===== src/rtl/id_ex_if.sv =====
// ID/EX stage bundle: decode-slot inputs, forwarding sources, pipeline controls,
// and the registered execute-side outputs.
// Latency: n/a (wiring only). Backpressure: ex_hold in, stall out.
interface id_ex_if #(
  parameter int CTRL_W = 8
);
  // decode slot
  logic              id_valid;
  logic [2:0]        id_rs1;
  logic [2:0]        id_rs2;
  logic [2:0]        id_rd;
  logic [15:0]       BusA;
  logic [15:0]       BusB;
  logic [15:0]       id_imm;
  logic [CTRL_W-1:0] id_ctrl;
  // forwarding sources
  logic [15:0]       ex_result;
  logic [2:0]        mem_rd;
  logic              mem_reg_write;
  logic [15:0]       mem_result;
  logic [2:0]        wb_rd;
  logic              wb_reg_write;
  logic [15:0]       wb_data;
  // pipeline control
  logic              flush;
  logic              ex_hold;
  logic              stall;
  // execute-side registers
  logic              ex_valid_o;
  logic [15:0]       ex_op_a;
  logic [15:0]       ex_op_b;
  logic [15:0]       ex_imm_o;
  logic [CTRL_W-1:0] ex_ctrl_o;
  logic [2:0]        ex_rd_o;
  logic [15:0]       stall_count;

  // master: decode / hazard side that drives the stage
  modport master (
    output id_valid, id_rs1, id_rs2, id_rd, BusA, BusB, id_imm, id_ctrl,
    output ex_result, mem_rd, mem_reg_write, mem_result,
    output wb_rd, wb_reg_write, wb_data, flush, ex_hold,
    input  stall, ex_valid_o, ex_op_a, ex_op_b, ex_imm_o, ex_ctrl_o, ex_rd_o,
    input  stall_count
  );

  // slave: the ID/EX register stage itself
  modport slave (
    input  id_valid, id_rs1, id_rs2, id_rd, BusA, BusB, id_imm, id_ctrl,
    input  ex_result, mem_rd, mem_reg_write, mem_result,
    input  wb_rd, wb_reg_write, wb_data, flush, ex_hold,
    output stall, ex_valid_o, ex_op_a, ex_op_b, ex_imm_o, ex_ctrl_o, ex_rd_o,
    output stall_count
  );
endinterface


===== src/rtl/id_ex_stage.sv =====
// ID/EX pipeline register with EX/MEM/WB operand forwarding and load-use hazard bubble.
// Latency: one clock from decode slot to ex_* outputs; stall is combinational.
// Backpressure: ex_hold freezes every output register; stall asks upstream to freeze PC and IF/ID.
// Ports: clk, rst_n (async, active-low), bus (id_ex_if.slave; ctrl bit0 = reg_write, bit1 = mem_read).
module id_ex_stage #(
  parameter int CTRL_W = 8
) (
  input logic   clk,
  input logic   rst_n,
  id_ex_if.slave bus
);

  logic              ex_fwd_en;
  logic              load_use;
  logic              stall_i;
  logic [15:0]       op_a_sel;
  logic [15:0]       op_b_sel;
  logic [CTRL_W-1:0] ctrl_nxt;

  // First match wins: R0, then youngest producer (EX), then MEM, then WB, then register file.
  function automatic logic [15:0] pick_operand(
    input logic [2:0]  rs,
    input logic [15:0] rf_dat,
    input logic        ex_en,
    input logic [2:0]  ex_rd,
    input logic [15:0] ex_dat,
    input logic        mem_en,
    input logic [2:0]  mem_rd,
    input logic [15:0] mem_dat,
    input logic        wb_en,
    input logic [2:0]  wb_rd,
    input logic [15:0] wb_dat
  );
    logic [15:0] res;
    if (rs == 3'd0)                    res = 16'h0000;
    else if (ex_en  && ex_rd  == rs)   res = ex_dat;
    else if (mem_en && mem_rd == rs)   res = mem_dat;
    else if (wb_en  && wb_rd  == rs)   res = wb_dat;
    else                               res = rf_dat;
    return res;
  endfunction

  // A load in EX has no result yet, so it must not forward; it triggers load_use instead.
  assign ex_fwd_en = bus.ex_valid_o & bus.ex_ctrl_o[0] & ~bus.ex_ctrl_o[1];

  assign load_use = bus.id_valid & bus.ex_valid_o & bus.ex_ctrl_o[1] &
                    (bus.ex_rd_o != 3'd0) &
                    ((bus.ex_rd_o == bus.id_rs1) | (bus.ex_rd_o == bus.id_rs2));

  // A flush overrides any freeze request: the entering instruction is dead anyway.
  assign stall_i   = ~bus.flush & (bus.ex_hold | load_use);
  assign bus.stall = stall_i;

  assign op_a_sel = pick_operand(bus.id_rs1, bus.BusA, ex_fwd_en, bus.ex_rd_o, bus.ex_result,
                                 bus.mem_reg_write, bus.mem_rd, bus.mem_result,
                                 bus.wb_reg_write, bus.wb_rd, bus.wb_data);
  assign op_b_sel = pick_operand(bus.id_rs2, bus.BusB, ex_fwd_en, bus.ex_rd_o, bus.ex_result,
                                 bus.mem_reg_write, bus.mem_rd, bus.mem_result,
                                 bus.wb_reg_write, bus.wb_rd, bus.wb_data);

  assign ctrl_nxt = bus.id_valid ? bus.id_ctrl : {CTRL_W{1'b0}};

  always_ff @(posedge clk or negedge rst_n) begin
    if (!rst_n) begin
      bus.ex_valid_o  <= 1'b0;
      bus.ex_op_a     <= 16'h0000;
      bus.ex_op_b     <= 16'h0000;
      bus.ex_imm_o    <= 16'h0000;
      bus.ex_ctrl_o   <= {CTRL_W{1'b0}};
      bus.ex_rd_o     <= 3'd0;
      bus.stall_count <= 16'h0000;
    end else begin
      // Saturating counter of stalled cycles.
      if (stall_i && bus.stall_count != 16'hFFFF) begin
        bus.stall_count <= bus.stall_count + 16'h0001;
      end

      if (bus.flush) begin
        // Operand registers keep their (don't-care) contents.
        bus.ex_valid_o <= 1'b0;
        bus.ex_ctrl_o  <= {CTRL_W{1'b0}};
        bus.ex_rd_o    <= 3'd0;
      end else if (bus.ex_hold) begin
        // Downstream busy: hold everything.
      end else if (load_use) begin
        // Bubble for one cycle; next cycle the load sits in MEM and forwards from there.
        bus.ex_valid_o <= 1'b0;
        bus.ex_ctrl_o  <= {CTRL_W{1'b0}};
        bus.ex_rd_o    <= 3'd0;
      end else begin
        bus.ex_valid_o <= bus.id_valid;
        bus.ex_op_a    <= op_a_sel;
        bus.ex_op_b    <= op_b_sel;
        bus.ex_imm_o   <= bus.id_imm;
        bus.ex_ctrl_o  <= ctrl_nxt;
        bus.ex_rd_o    <= bus.id_rd;
      end
    end
  end

endmodule


===== src/flat_wrapper.sv =====
// flat-port wrapper written by rule: the top's interface ports become plain ports
module id_ex_stage_flat 
#(
  parameter int CTRL_W = 8
)
  (clk, rst_n, bus_id_valid, bus_id_rs1, bus_id_rs2, bus_id_rd, bus_BusA, bus_BusB, bus_id_imm, bus_id_ctrl, bus_ex_result, bus_mem_rd, bus_mem_reg_write, bus_mem_result, bus_wb_rd, bus_wb_reg_write, bus_wb_data, bus_flush, bus_ex_hold, bus_stall, bus_ex_valid_o, bus_ex_op_a, bus_ex_op_b, bus_ex_imm_o, bus_ex_ctrl_o, bus_ex_rd_o, bus_stall_count);
  id_ex_if #(.CTRL_W(CTRL_W)) bus_i ();
  input logic clk;
  input logic rst_n;
  input wire logic [$bits(bus_i.id_valid)-1:0] bus_id_valid;
  input wire logic [$bits(bus_i.id_rs1)-1:0] bus_id_rs1;
  input wire logic [$bits(bus_i.id_rs2)-1:0] bus_id_rs2;
  input wire logic [$bits(bus_i.id_rd)-1:0] bus_id_rd;
  input wire logic [$bits(bus_i.BusA)-1:0] bus_BusA;
  input wire logic [$bits(bus_i.BusB)-1:0] bus_BusB;
  input wire logic [$bits(bus_i.id_imm)-1:0] bus_id_imm;
  input wire logic [$bits(bus_i.id_ctrl)-1:0] bus_id_ctrl;
  input wire logic [$bits(bus_i.ex_result)-1:0] bus_ex_result;
  input wire logic [$bits(bus_i.mem_rd)-1:0] bus_mem_rd;
  input wire logic [$bits(bus_i.mem_reg_write)-1:0] bus_mem_reg_write;
  input wire logic [$bits(bus_i.mem_result)-1:0] bus_mem_result;
  input wire logic [$bits(bus_i.wb_rd)-1:0] bus_wb_rd;
  input wire logic [$bits(bus_i.wb_reg_write)-1:0] bus_wb_reg_write;
  input wire logic [$bits(bus_i.wb_data)-1:0] bus_wb_data;
  input wire logic [$bits(bus_i.flush)-1:0] bus_flush;
  input wire logic [$bits(bus_i.ex_hold)-1:0] bus_ex_hold;
  output wire logic [$bits(bus_i.stall)-1:0] bus_stall;
  output wire logic [$bits(bus_i.ex_valid_o)-1:0] bus_ex_valid_o;
  output wire logic [$bits(bus_i.ex_op_a)-1:0] bus_ex_op_a;
  output wire logic [$bits(bus_i.ex_op_b)-1:0] bus_ex_op_b;
  output wire logic [$bits(bus_i.ex_imm_o)-1:0] bus_ex_imm_o;
  output wire logic [$bits(bus_i.ex_ctrl_o)-1:0] bus_ex_ctrl_o;
  output wire logic [$bits(bus_i.ex_rd_o)-1:0] bus_ex_rd_o;
  output wire logic [$bits(bus_i.stall_count)-1:0] bus_stall_count;
  assign bus_i.id_valid = bus_id_valid;
  assign bus_i.id_rs1 = bus_id_rs1;
  assign bus_i.id_rs2 = bus_id_rs2;
  assign bus_i.id_rd = bus_id_rd;
  assign bus_i.BusA = bus_BusA;
  assign bus_i.BusB = bus_BusB;
  assign bus_i.id_imm = bus_id_imm;
  assign bus_i.id_ctrl = bus_id_ctrl;
  assign bus_i.ex_result = bus_ex_result;
  assign bus_i.mem_rd = bus_mem_rd;
  assign bus_i.mem_reg_write = bus_mem_reg_write;
  assign bus_i.mem_result = bus_mem_result;
  assign bus_i.wb_rd = bus_wb_rd;
  assign bus_i.wb_reg_write = bus_wb_reg_write;
  assign bus_i.wb_data = bus_wb_data;
  assign bus_i.flush = bus_flush;
  assign bus_i.ex_hold = bus_ex_hold;
  assign bus_stall = bus_i.stall;
  assign bus_ex_valid_o = bus_i.ex_valid_o;
  assign bus_ex_op_a = bus_i.ex_op_a;
  assign bus_ex_op_b = bus_i.ex_op_b;
  assign bus_ex_imm_o = bus_i.ex_imm_o;
  assign bus_ex_ctrl_o = bus_i.ex_ctrl_o;
  assign bus_ex_rd_o = bus_i.ex_rd_o;
  assign bus_stall_count = bus_i.stall_count;
  id_ex_stage #(.CTRL_W(CTRL_W)) u_core (.clk(clk), .rst_n(rst_n), .bus(bus_i));
endmodule

===== config.mk =====
export PLATFORM = asap7
export DESIGN_NAME = id_ex_stage_flat
export DESIGN_NICKNAME = d
export VERILOG_FILES = /design/src/rtl/id_ex_if.sv /design/src/rtl/id_ex_stage.sv /design/src/flat_wrapper.sv
export SDC_FILE = /design/constraint.sdc
export NUM_CORES = 1
export LEC_CHECK = 0
export BUFFER_PORTS_ARGS = -buffer_cell BUFx4_ASAP7_75t_R
export CAP_MARGIN = 20
export CORE_UTILIZATION = 52
export CORNER = WC
export DETAILED_ROUTE_END_ITERATION = 16
export GPL_TIMING_DRIVEN = 0
export MAX_ROUTING_LAYER = M5
export PLACE_DENSITY = 0.82
export SETUP_SLACK_MARGIN = 15.0
export SYNTH_ARGS = -nofsm -noshare
export SYNTH_HDL_FRONTEND = slang
export SYNTH_SLANG_ARGS = --single-unit

===== constraint.sdc =====
# times in ps, capacitances in fF
create_clock -name clk -period 630 [get_ports clk]
set_clock_uncertainty 20 [all_clocks]
set_input_delay 126 -clock clk [delete_from_list [all_inputs] [get_ports clk]]
set_output_delay 126 -clock clk [all_outputs]
set_load 5 [all_outputs]

Word-level counts from Yosys, hierarchy flattened
Cells that the tools add are included.
{"block": "classes", "n_addsub": 1, "eq_ne": 8, "n_mux": 18, "n_reduce_logical": 11, "bitwise": 13}
{"operator": "two-way mux 16 bit", "count": 8}
{"operator": "two-way mux 8 bit", "count": 4}
{"operator": "equality test 3 bit", "count": 6}
{"operator": "adder 16 x 1 -> 16 bit, second input constant", "count": 1}
{"operator": "inequality test 16 bit, second input constant", "count": 1}
{"operator": "two-way mux 3 bit", "count": 3}
{"operator": "bitwise AND 1 bit", "count": 7}
{"operator": "logical AND 1 bit", "count": 7}
{"operator": "logical NOT 3 bit", "count": 2}
{"operator": "inverter 1 bit", "count": 4}
{"operator": "two-way mux 1 bit", "count": 3}
{"operator": "AND reduction 3 bit", "count": 1}
{"operator": "nonzero test 3 bit", "count": 1}
{"operator": "inequality test 2 bit, second input constant", "count": 1}
{"operator": "OR 1 bit", "count": 2}
{"block": "word_totals", "output_inout_bits": 77, "input_bits": 126, "regBits": 76, "elab_cells": 58}

Longest topological paths before layout
Gate-level depths: netlist (run 1).
{"block": "depth", "ltp_word": 7, "depth_mapped": 9, "ltp_nobuf": 6}

Least setup slack after synthesis (run 1)
OpenSTA, ideal clock, no wires.
{"block": "synth_path", "path_kind": "in2out", "startpoint": "input port bus_id_valid", "endpoint": "output port bus_stall", "slack_ps": 112.7, "t_arrival_ps": 371.3, "cell_stages": 6, "n_path_buf": 1, "required_time_ps": 484.0, "cell_sequence": "BUFx2 INVx1 OR4x1 AO21x1 AO21x2 INVx1"}
{"block": "synth_via", "elab_chain_cells": 6}
{"item": "start: declaration", "line_no": "flat_wrapper.sv:10", "source": "input wire logic [$bits(bus_i.id_valid)-1:0] bus_id_valid;"}
{"item": "bitwise AND 1 bit (3 in a row)", "line_no": "id_ex_stage.sv:46", "source": "assign load_use = bus.id_valid & bus.ex_valid_o & bus.ex_ctrl_o[1] &"}
{"item": "bitwise AND 1 bit", "line_no": "id_ex_stage.sv:47", "source": "(bus.ex_rd_o != 3'd0) &"}
{"item": "OR 1 bit", "line_no": "id_ex_stage.sv:51", "source": "assign stall_i = ~bus.flush & (bus.ex_hold | load_use);"}
{"item": "bitwise AND 1 bit", "line_no": "id_ex_stage.sv:51"}
{"item": "end: declaration", "line_no": "flat_wrapper.sv:27", "source": "output wire logic [$bits(bus_i.stall)-1:0] bus_stall;"}
Every way passes these cells.

Worst setup path after layout (run 1)
{"block": "layout_path", "startpoint": "register, netlist name u_core.bus.ex_rd_o[2]", "endpoint": "output port bus_stall"}
{"block": "layout_via", "elab_chain_cells": 5, "word_cells_on_any_way": 8, "cone_classes": "2 x eq/ne; 5 x bitwise; 1 x reduce/logical"}
{"item": "equality test 3 bit or nonzero test 3 bit (tied branches)", "line_no": "id_ex_stage.sv:48, id_ex_stage.sv:47"}
{"item": "OR 1 bit or bitwise AND 1 bit (tied branches)", "line_no": "id_ex_stage.sv:48, id_ex_stage.sv:46"}
{"item": "bitwise AND 1 bit (*)", "line_no": "id_ex_stage.sv:47"}
{"item": "OR 1 bit (*)", "line_no": "id_ex_stage.sv:51"}
{"item": "bitwise AND 1 bit (*)", "line_no": "id_ex_stage.sv:51"}
Every way passes the cells marked *; elsewhere a longest branch is shown, timed or not.

==> results of run 1 <==
[cell type report]
type | instances | area (um^2)
clock buffers | 10 | 1.09
fillers | 718 | 34.7
repair buffers | 210 | 21.7
well taps | 86 | 2.51
clock inverters | 6 | 0.583
plain buffers | 44 | 4.75
multi-input cells | 283 | 33.6
flip-flops and latches | 76 | 28.8
tie cells | 76 | 3.32
inverters | 114 | 5.00
[layer usage]
layer | up-vias | global-route usage (%) | wire length [um]
M3 | 545 | 23.3 | 883
M1 | 2234 | - | -
M2 | 3192 | 27.3 | 658
M4 | 102 | 7.15 | 333
M5 | 0 | 4.84 | 98
M7 | - | - | 0
M6 | 0 | - | 0
[critical path, delay by kind of cell (launching register included)]
| family | cells | cell delay [ps] |
|---|---|---|
| and+or+nand+nor | 1 | 57 |
| xor gates and xnor gates | 1 | 66 |
| DFF | 1 | 112 |
| buffers and inverters | 2 | 42 |
| AOI/OAI and AO/OA | 2 | 84 |
[cell usage in the layout (no fill, tap or decap), drive strengths merged]
| cell type | n |
|---|---|
| XOR2 | 12 |
| OR2 | 3 |
| AOI211 | 1 |
| OR4 | 13 |
| XNOR2 | 17 |
| BUF | 264 |
| AO21 | 34 |
| OA21 | 16 |
| TIEHI | 76 |
| INV | 120 |
| OR5 | 3 |
| OAI21 | 37 |
| NOR2 | 18 |
| NAND2 | 19 |
| OA211 | 16 |
| OA22 | 16 |
| OAI22 | 32 |
| AOI22 | 16 |
| DFFASRHQN | 76 |
| AND3 | 2 |
| AO32 | 12 |
| OR3 | 11 |
| AND2 | 5 |
[cell families after synthesis]
kind of cell	Yosys count
and+or+nand+nor	74
AOI/OAI and AO/OA	180
xor gates and xnor gates	29
other	1
DFF	76
buffers and inverters	158
[repair_timing]
item | CTS | global route
setup buffers | 4 | 2
pin swaps | 9 | 2
gates resized for setup | 0 | 3
hold buffers | 0 | 1
endpoints found under the setup margin | 1 | 1
endpoints found under the hold margin | 0 | 1
[power groups by stage]
stage / clock network (mW) / logic [mW] / registers [mW]
floorplan: 0 / 0.0948 / 0.123
global placement: 0 / 0.150 / 0.125
detailed placement: 0 / 0.152 / 0.126
CTS: 0.0738 / 0.153 / 0.123
global route: 0.0777 / 0.159 / 0.124
finish: 0.0728 / 0.153 / 0.123
[path summary, 6_finish.rpt]
| check | end | from | slack (ps) | cells past startpoint |
|---|---|---|---|---|
| hold / removal | u_core.bus.ex_op_b[13] | rst_n | 23 | 2 |
| min in group clk | u_core.bus.ex_imm_o[5] | bus_id_imm[5] | 46 | 2 |
| setup reg to reg | u_core.bus.stall_count[6] | u_core.bus.stall_count[1] | 92 | 7 |
| hold reg to reg | u_core.bus.ex_op_b[3] | u_core.bus.ex_op_b[3] | 62 | 1 |
| max in group asynchronous | u_core.bus.ex_op_b[1] | rst_n | 438 | 4 |
| setup / recovery | bus_stall | u_core.bus.ex_rd_o[2] | 26 | 6 |
[registers in the layout (all words and copies together), names as in the netlist]
name                    cells
u_core.bus.ex_imm_o        16
u_core.bus.ex_ctrl_o        8
u_core.bus.stall_count     16
u_core.bus.ex_op_b         16
u_core.bus.ex_valid_o       1
u_core.bus.ex_rd_o          3
u_core.bus.ex_op_a         16
[synthesized netlist by cell type (9+ instances only)]
master       count  area, um^2
AO32x1          12        1.40
OAI21x1         37        4.32
OA22x2          16        2.33
DFFASRHQNx1     76        28.8
INVx1          114        4.99
OAI22x1         32        4.67
XNOR2x2          9        1.44
AO21x1          33        2.89
BUFx2           28        2.04
OA21x2          16        1.63
NOR2x1          17        1.49
NAND2x1         17        1.49
OA211x2         16        1.87
XOR2x2          12        1.92
AOI22x1         16        2.33
[through the flow]
step	setup slack [ps]	hold WS [ps]	utilization, %	cells
CTS	17.5	44.2	73.8	900
detailed placement	48.6	62.3	72.4	880
floorplan	113	59.4	-	593
global placement	49.4	62.2	72.4	880
global route	13.2	13.9	74.5	905
finish	26.2	22.9	74.5	905
==> impl_results.md, run 1 <==
- IO Pins: 203
- Tightest Pin Transition: 112 ps
- P_int: 0.213 mW
- Post-synthesis xor/xnor area fraction: 6.61%
- H-tree levels: 3
- Post-synthesis adder-cell area fraction: 0%
- Worst stage delay on the critical path: 112 ps
- TritonRoute pass-1 iters: 4
- Syn. warnings: 1
- Period utilization: 95.8%
- Antenna Violating Nets Remaining: 0
- Die area: 190 um^2
- Vias in the first global route: 5820
- Share of the yosys chip area belonging to registers: 39.9%
- Count of different cell masters after synthesis: 34
- Top FF cell, synth: DFFASRHQNx1
- Routed WL per cell: 2.18 um
- Worst Path Arrival: 458 ps
- Crit Path Category: register to output pin
- Critical Path RT: 484 ps
- Remaining Overflow, GRT: 0
- DRC violations left: 0
- First-pass GRT wire length: 3.04 mm
- Clk slew on worst S/H paths: 39 ps
- Via-to-Cell Ratio: 6.71
- Sequential share of power: 35.3%
- Combinational share of power: 43.9%
- Setup TNS: 0 ps
- Min Tclk post-route: 604 ps
- Die H: 13.8 um
- Synthesized cell area: 72.2 um^2
- Design area: 101 um^2
- CP max FO: 4
- Share of cells above drive strength 1: 44.3%
- Largest family of logic cells by synthesized area: compound AO/OA/AOI/OAI gates
- # diodes: 0
- PwrDens: 3450 nW/um^2
- Leak Pwr: 1200 nW
- Final hold viol count: 0
- Core area: 136 um^2
- Max-slew headroom: 65.1%
- Total power: 0.349 mW
- Unrepaired setup endpoints after global routing: false
- Simple-Gate Fraction of Synth Area: 9.82%
- Final wirelength: 1.97 mm
- Worst hold path class: input pin to async pin
- Setup violations, final: 0
- Psw: 0.135 mW
- Layout Nets: 940
- Routability cong.: 0.667
- CTS tree: done
- Syn Area/Cell: 0.139 um^2
- Startpoint Class: register
- Largest net degree at the start of global routing: 77
- Cts bufs inserted: 9
- Worst skew pair latency: 96 ps
- Max frequency: 1.66 GHz
- Global Route Usage Sum: 16.5%
- Root buffer cell: BUFx4
- Status: complete, no violations
- CTS max path bufs: 2
- Register bit total from synthesis: 76
- Via count: 6073
- Slowest cell on the critical path: DFFASRHQNx1
- Async SR Flop Fraction: 100%
- Drt first-iter violations: 138
- Clock sink count: 76
- Syn-to-layout area delta: 40.5%
- Max Slew Vio Count: 0
- HPWL Detailed: 1.57 mm
- Placed Area: 98.5 um^2
- # port buffers: 201
- Compound-gate portion of the synthesized area: 30.1%
- Initial Util: 53.0%
- Switching share of power: 38.7%
- Power share of the clock group: 20.8%
- Worst vdd ir: 1760 uV
- Setup crit end kind: output pin
- Max-cap violations: 0
- Worst path cell trace: XNOR2x2, OR3x2, AO21x1, AO21x2, INVx2, BUFx6f
- Post-Syn Instances: 518
- Die Wd: 13.8 um
- Site row count: 43
(Power assumes the default switching activity.)
==> inputs of run 2 (changes only) <==
--- a/config.mk
+++ b/config.mk
@@ -12,7 +12,7 @@
 export DETAILED_ROUTE_END_ITERATION = 16
 export GPL_TIMING_DRIVEN = 0
 export MAX_ROUTING_LAYER = M5
-export PLACE_DENSITY = 0.82
+export PLACE_DENSITY = 0.83
 export SETUP_SLACK_MARGIN = 15.0
 export SYNTH_ARGS = -nofsm -noshare
 export SYNTH_HDL_FRONTEND = slang
==> run 2 against run 1 <==
Effect of this change:
- sequential power about the same
- via count up 0.38%
- die area unchanged
- utilization down 0.086 points
- fmax up 0.29%
- hold slack worse by 6.5 ps
- sequential share of layout area about the same
- total power up 1.3%
- global-route usage up 0.26 points
- setup slack better by 1.7 ps
- sequential cell count unchanged
- non-clock buffer count down 3
==> impl_results.md, run 2 (same netlist as run 1, synthesis figures left out) <==
- Leak Pwr: 1200 nW
- CTS max path bufs: 2
- Worst Path Arrival: 456 ps
- Vias in the first global route: 5912
- Max-cap violations: 0
- Routed WL per cell: 2.21 um
- Most common cell after layout, fill and taps aside: BUFx4
- Global Route Usage Sum: 16.7%
- Startpoint Class: register
- Die Wd: 13.8 um
- Antenna Violating Nets Remaining: 0
- Unrepaired setup endpoints after global routing: false
- Via-to-Cell Ratio: 6.77
- Initial Util: 53.0%
- Die H: 13.8 um
- Cts bufs inserted: 9
- Syn-to-layout area delta: 40.3%
- PwrDens: 3500 nW/um^2
- Worst path depth: 6
- HPWL Detailed: 1.57 mm
- Worst vdd ir: 1650 uV
- Setup violations, final: 0
- Max Slew Vio Count: 0
- Final setup slack of the worst path: 27.9 ps
- Most frequent cells in the layout: BUFx4 (209), INVx1 (113), DFFASRHQNx1 (76), TIEHIx1 (76), OAI21x1 (37)
- DR WL M3: 909 um
- Hold-fix buffers, CTS: 0
- Clock sink count: 76
- Worst hold path class: input pin to async pin
- Final hold viol count: 0
- CTS tree: done
- Worst path cell trace: XNOR2x2, OR3x2, AO21x1, AO21x2, INVx2, BUFx6f
- Crit Path Category: register to output pin
- Worst stage delay on the critical path: 113 ps
- Top Family by Delay on Critical Path: flip-flops
- Period utilization: 95.6%
- Remaining Overflow, GRT: 0
- Largest net degree at the start of global routing: 77
- Min Tclk post-route: 602 ps
- Core area: 136 um^2
- IO Pins: 203
- Via count: 6096
- Max frequency: 1.66 GHz
- Setup crit end kind: output pin
- R2R cell count: 7
- Critical Path RT: 484 ps
- Root buffer cell: BUFx4
- Layout Nets: 937
- # port buffers: 201
- Max-slew headroom: 65.2%
- Final wirelength: 1.99 mm
- Worst skew pair latency: 93 ps
- # diodes: 0
- Site row count: 43
- Design area: 101 um^2
- Total power: 0.354 mW
- CP max FO: 4
- Tightest Pin Transition: 111 ps
- TritonRoute pass-1 iters: 4
- M4 Routed Length: 321 um
- Crit path buffers/inverters: 2
- Share of cells above drive strength 1: 44.0%
- Clk slew on worst S/H paths: 36 ps
- M2 WL: 669 um
- Routability cong.: 0.676
- Status: complete, no violations
- Drt first-iter violations: 115
- Setup TNS: 0 ps
- Post-place setup slack: 46.3 ps
- DRC violations left: 0
- Slowest cell on the critical path: DFFASRHQNx1
- First-pass GRT wire length: 3.07 mm
- Die area: 190 um^2
- H-tree levels: 3
- Placed Area: 98.5 um^2
run 2: cell types whose count changed in the layout (fill, tap and decap cells not counted), sizes merged:
| cell | change |
|---|---|
| INV | -4 |
run 2: per-stage QoR:
step	hold slack, ps	util [%]	instances
after global routing	8.59	74.4	901
after floorplan	59.4	-	593
after detailed placement	62.9	72.4	880
after CTS	46.5	73.9	899
final	16.4	74.4	901
after global placement	62.3	72.4	880
run 2: layout make-up:
cell class / instances / area (um^2)
plain buffers: 44 / 4.75
repair buffers: 207 / 21.5
inverters: 114 / 5.00
well taps: 86 / 2.51
fillers: 681 / 34.8
flip-flops and latches: 76 / 28.8
tie cells: 76 / 3.32
multi-input cells: 283 / 33.6
clock buffers: 13 / 1.60
clock inverters: 2 / 0.175
run 2: worst paths after layout:
kind,endpoint,startpoint,slack [ps]
max,bus_stall,u_core.bus.ex_rd_o[2],28
min,u_core.bus.ex_op_b[14],rst_n,16
max reg2reg,u_core.bus.ex_op_a[6],u_core.bus.ex_rd_o[2],96
min reg2reg,u_core.bus.ex_op_b[14],u_core.bus.ex_op_b[14],62
max in group asynchronous,u_core.bus.ex_rd_o[1],rst_n,481
min in group clk,u_core.bus.ex_imm_o[3],bus_id_imm[3],49
run 2: what timing repair did:
action	4_1_cts	5_1_grt
setup endpoints to repair	1	1
setup buffers	4	0
resized for setup	0	3
pin swaps	4	4
run 2: report_power, final:
part           switching [mW]  internal (mW)  total [mW]
clock                  0.0390         0.0381      0.0772
sequential             0.0146          0.109       0.123
combinational          0.0771         0.0754       0.154
run 2: per-layer routing:
metal	track usage [%]	share of wire [%]	vias up
M1	-	-	2225
M2	28.0	34	3209
M3	24.1	46	551
M4	6.98	16	111
M5	4.32	4.5	0
M6	-	0	0
M7	-	0	-
==> inputs of run 3 (changes only) <==
--- a/config.mk
+++ b/config.mk
@@ -7,12 +7,14 @@
 export LEC_CHECK = 0
 export BUFFER_PORTS_ARGS = -buffer_cell BUFx4_ASAP7_75t_R
 export CAP_MARGIN = 20
-export CORE_UTILIZATION = 52
+export CELL_PAD_IN_SITES_DETAIL_PLACEMENT = 1
+export CELL_PAD_IN_SITES_GLOBAL_PLACEMENT = 2
+export CORE_UTILIZATION = 32
 export CORNER = WC
 export DETAILED_ROUTE_END_ITERATION = 16
 export GPL_TIMING_DRIVEN = 0
 export MAX_ROUTING_LAYER = M5
-export PLACE_DENSITY = 0.83
+export PLACE_DENSITY_LB_ADDON = 0.1
 export SETUP_SLACK_MARGIN = 15.0
 export SYNTH_ARGS = -nofsm -noshare
 export SYNTH_HDL_FRONTEND = slang
==> run 3 against run 2 <==
Effect of this change:
- sequential cell count unchanged
- total power increased by 0.31%
- first-iteration DRC count decreased by 8.7%
- sequential power about the same
- critical endpoint unchanged
==> impl_results.md, run 3 (same netlist as run 1, synthesis figures left out) <==
- Status: complete, no violations
- Max-cap violations: 0
- DRC violations left: 0
- Remaining Overflow, GRT: 0
- Via count: 6010
- Final hold viol count: 0
- Largest net degree at the start of global routing: 77
- Setup crit end kind: output pin
- Setup TNS: 0 ps
- Share of cells above drive strength 1: 44.2%
- Routed WL per cell: 2.39 um
- Syn-to-layout area delta: 41.4%
- Crit Path Category: register to output pin
- Period utilization: 94.7%
- Worst vdd ir: 1190 uV
- WHS: 29.7 ps
- Die H: 17.0 um
- Via-to-Cell Ratio: 6.48
- R2R Setup Slk: 92 ps
- Crit path from: u_core.bus.ex_rd_o[1]
- Placed Area: 99.2 um^2
- # diodes: 0
- DR WL M3: 1.01 mm
- Die Wd: 17.0 um
- Unrepaired setup endpoints after global routing: false
- Worst setup path end: bus_stall
- Site row count: 55
- IO Pins: 203
- Worst r2r dst: u_core.bus.stall_count[9]
- First-pass GRT wire length: 3.31 mm
- R2R cell count: 7
- TritonRoute pass-1 iters: 4
- M2 WL: 836 um
- Initial Util: 32.5%
- Leak Pwr: 1210 nW
- Design area: 102 um^2
- Worst Path Arrival: 451 ps
- Final wirelength: 2.22 mm
- Global Route Usage Sum: 12.1%
- FILL cells: 1501
- Layout Nets: 938
- Clock sink count: 76
- Worst hold path class: input pin to async pin
- Max-slew headroom: 64.8%
- Max frequency: 1.68 GHz
- RR Startpoint: u_core.bus.stall_count[1]
- Root buffer cell: BUFx4
- Tightest Pin Transition: 113 ps
- Antenna Violating Nets Remaining: 0
- H-tree levels: 3
- CP max FO: 4
- Die area: 290 um^2
- Most common cell after layout, fill and taps aside: BUFx4
- Total power: 0.355 mW
- Setup violations, final: 0
- Register area: 28.8 um^2
- PwrDens: 3480 nW/um^2
- Cts bufs inserted: 9
- Drt first-iter violations: 105
- Critical Path RT: 484 ps
- Min Tclk post-route: 597 ps
- Vias in the first global route: 6077
- Worst skew pair latency: 95 ps
- Startpoint Class: register
- Area occupied by multi-input gates: 33.6 um^2
- CTS tree: done
- Routability cong.: 0.611
- M4 Routed Length: 239 um
- Most frequent cells in the layout: BUFx4 (209), INVx1 (113), DFFASRHQNx1 (76), TIEHIx1 (76), OAI21x1 (37)
- Max Slew Vio Count: 0
- Core area: 222 um^2
- # port buffers: 201
- HPWL Detailed: 1.80 mm
- Clk slew on worst S/H paths: 40 ps
- CTS max path bufs: 2
run 3: how the worst min path moves through the flow:
stage	slack [ps]	cells after the start	end	from
final	30	2	u_core.bus.ex_op_a[8]	rst_n
after global routing	22	2	u_core.bus.ex_op_a[13]	rst_n
after CTS	46	2	u_core.bus.ex_imm_o[11]	bus_id_imm[11]
after detailed placement	63	1	u_core.bus.ex_op_a[15]	u_core.bus.ex_op_a[15]
after global placement	63	1	u_core.bus.ex_op_a[11]	u_core.bus.ex_op_a[11]
after floorplan	59	1	u_core.bus.ex_op_b[0]	u_core.bus.ex_op_b[0]
run 3: area by class of cell:
class | count | share of cell area (%)
Tie cell | 76 | 3.26
Buffer | 44 | 4.66
Tap cell | 110 | 3.14
Timing Repair Buffer | 208 | 21.1
Clock inverter | 4 | 0.357
Inverter | 114 | 4.90
Sequential cell | 76 | 28.2
Clock buffer | 12 | 1.44
Multi-Input combinational cell | 283 | 32.9
run 3: worst max-delay path, cell delays in order (launching register included):
cell         delay (ps)
DFFASRHQNx1         114
XNOR2x2              66
OR3x2                53
AO21x1               38
AO21x2               44
INVx2                14
BUFx6f               27
run 3: report_power, final:
| part | switching, mW | total [mW] | internal [mW] |
|---|---|---|---|
| registers | 0.0144 | 0.123 | 0.108 |
| clock network | 0.0420 | 0.0784 | 0.0364 |
| logic | 0.0771 | 0.154 | 0.0755 |
| total | 0.134 | 0.355 | 0.220 |
run 3: what timing repair did:
action | 4_1_cts | 5_1_grt
endpoints found under the setup margin | 1 | 1
setup buffers | 4 | 0
hold endpoints to repair | 0 | 5
gates resized for setup | 0 | 3
hold buffers | 0 | 1
pin swaps | 8 | 1
run 3: per-layer routing:
metal / global-route usage (%) / vias to the layer above / part of all wire, %
M1: - / 2232 / -
M2: 20.6 / 3298 / 38
M3: 17.8 / 360 / 46
M4: 4.05 / 120 / 11
M5: 3.43 / 0 / 5.9
M6: - / 0 / 0
M7: - / - / 0
run 3: per-stage QoR:
step / worst slack, ps / std cells / util, %
after floorplan: 113 / 593 / -
after global placement: 46.4 / 904 / 44.6
after detailed placement: 44.6 / 904 / 44.6
after CTS: 18.6 / 924 / 45.6
after global routing: 16.6 / 927 / 45.9
final: 33.4 / 927 / 45.9
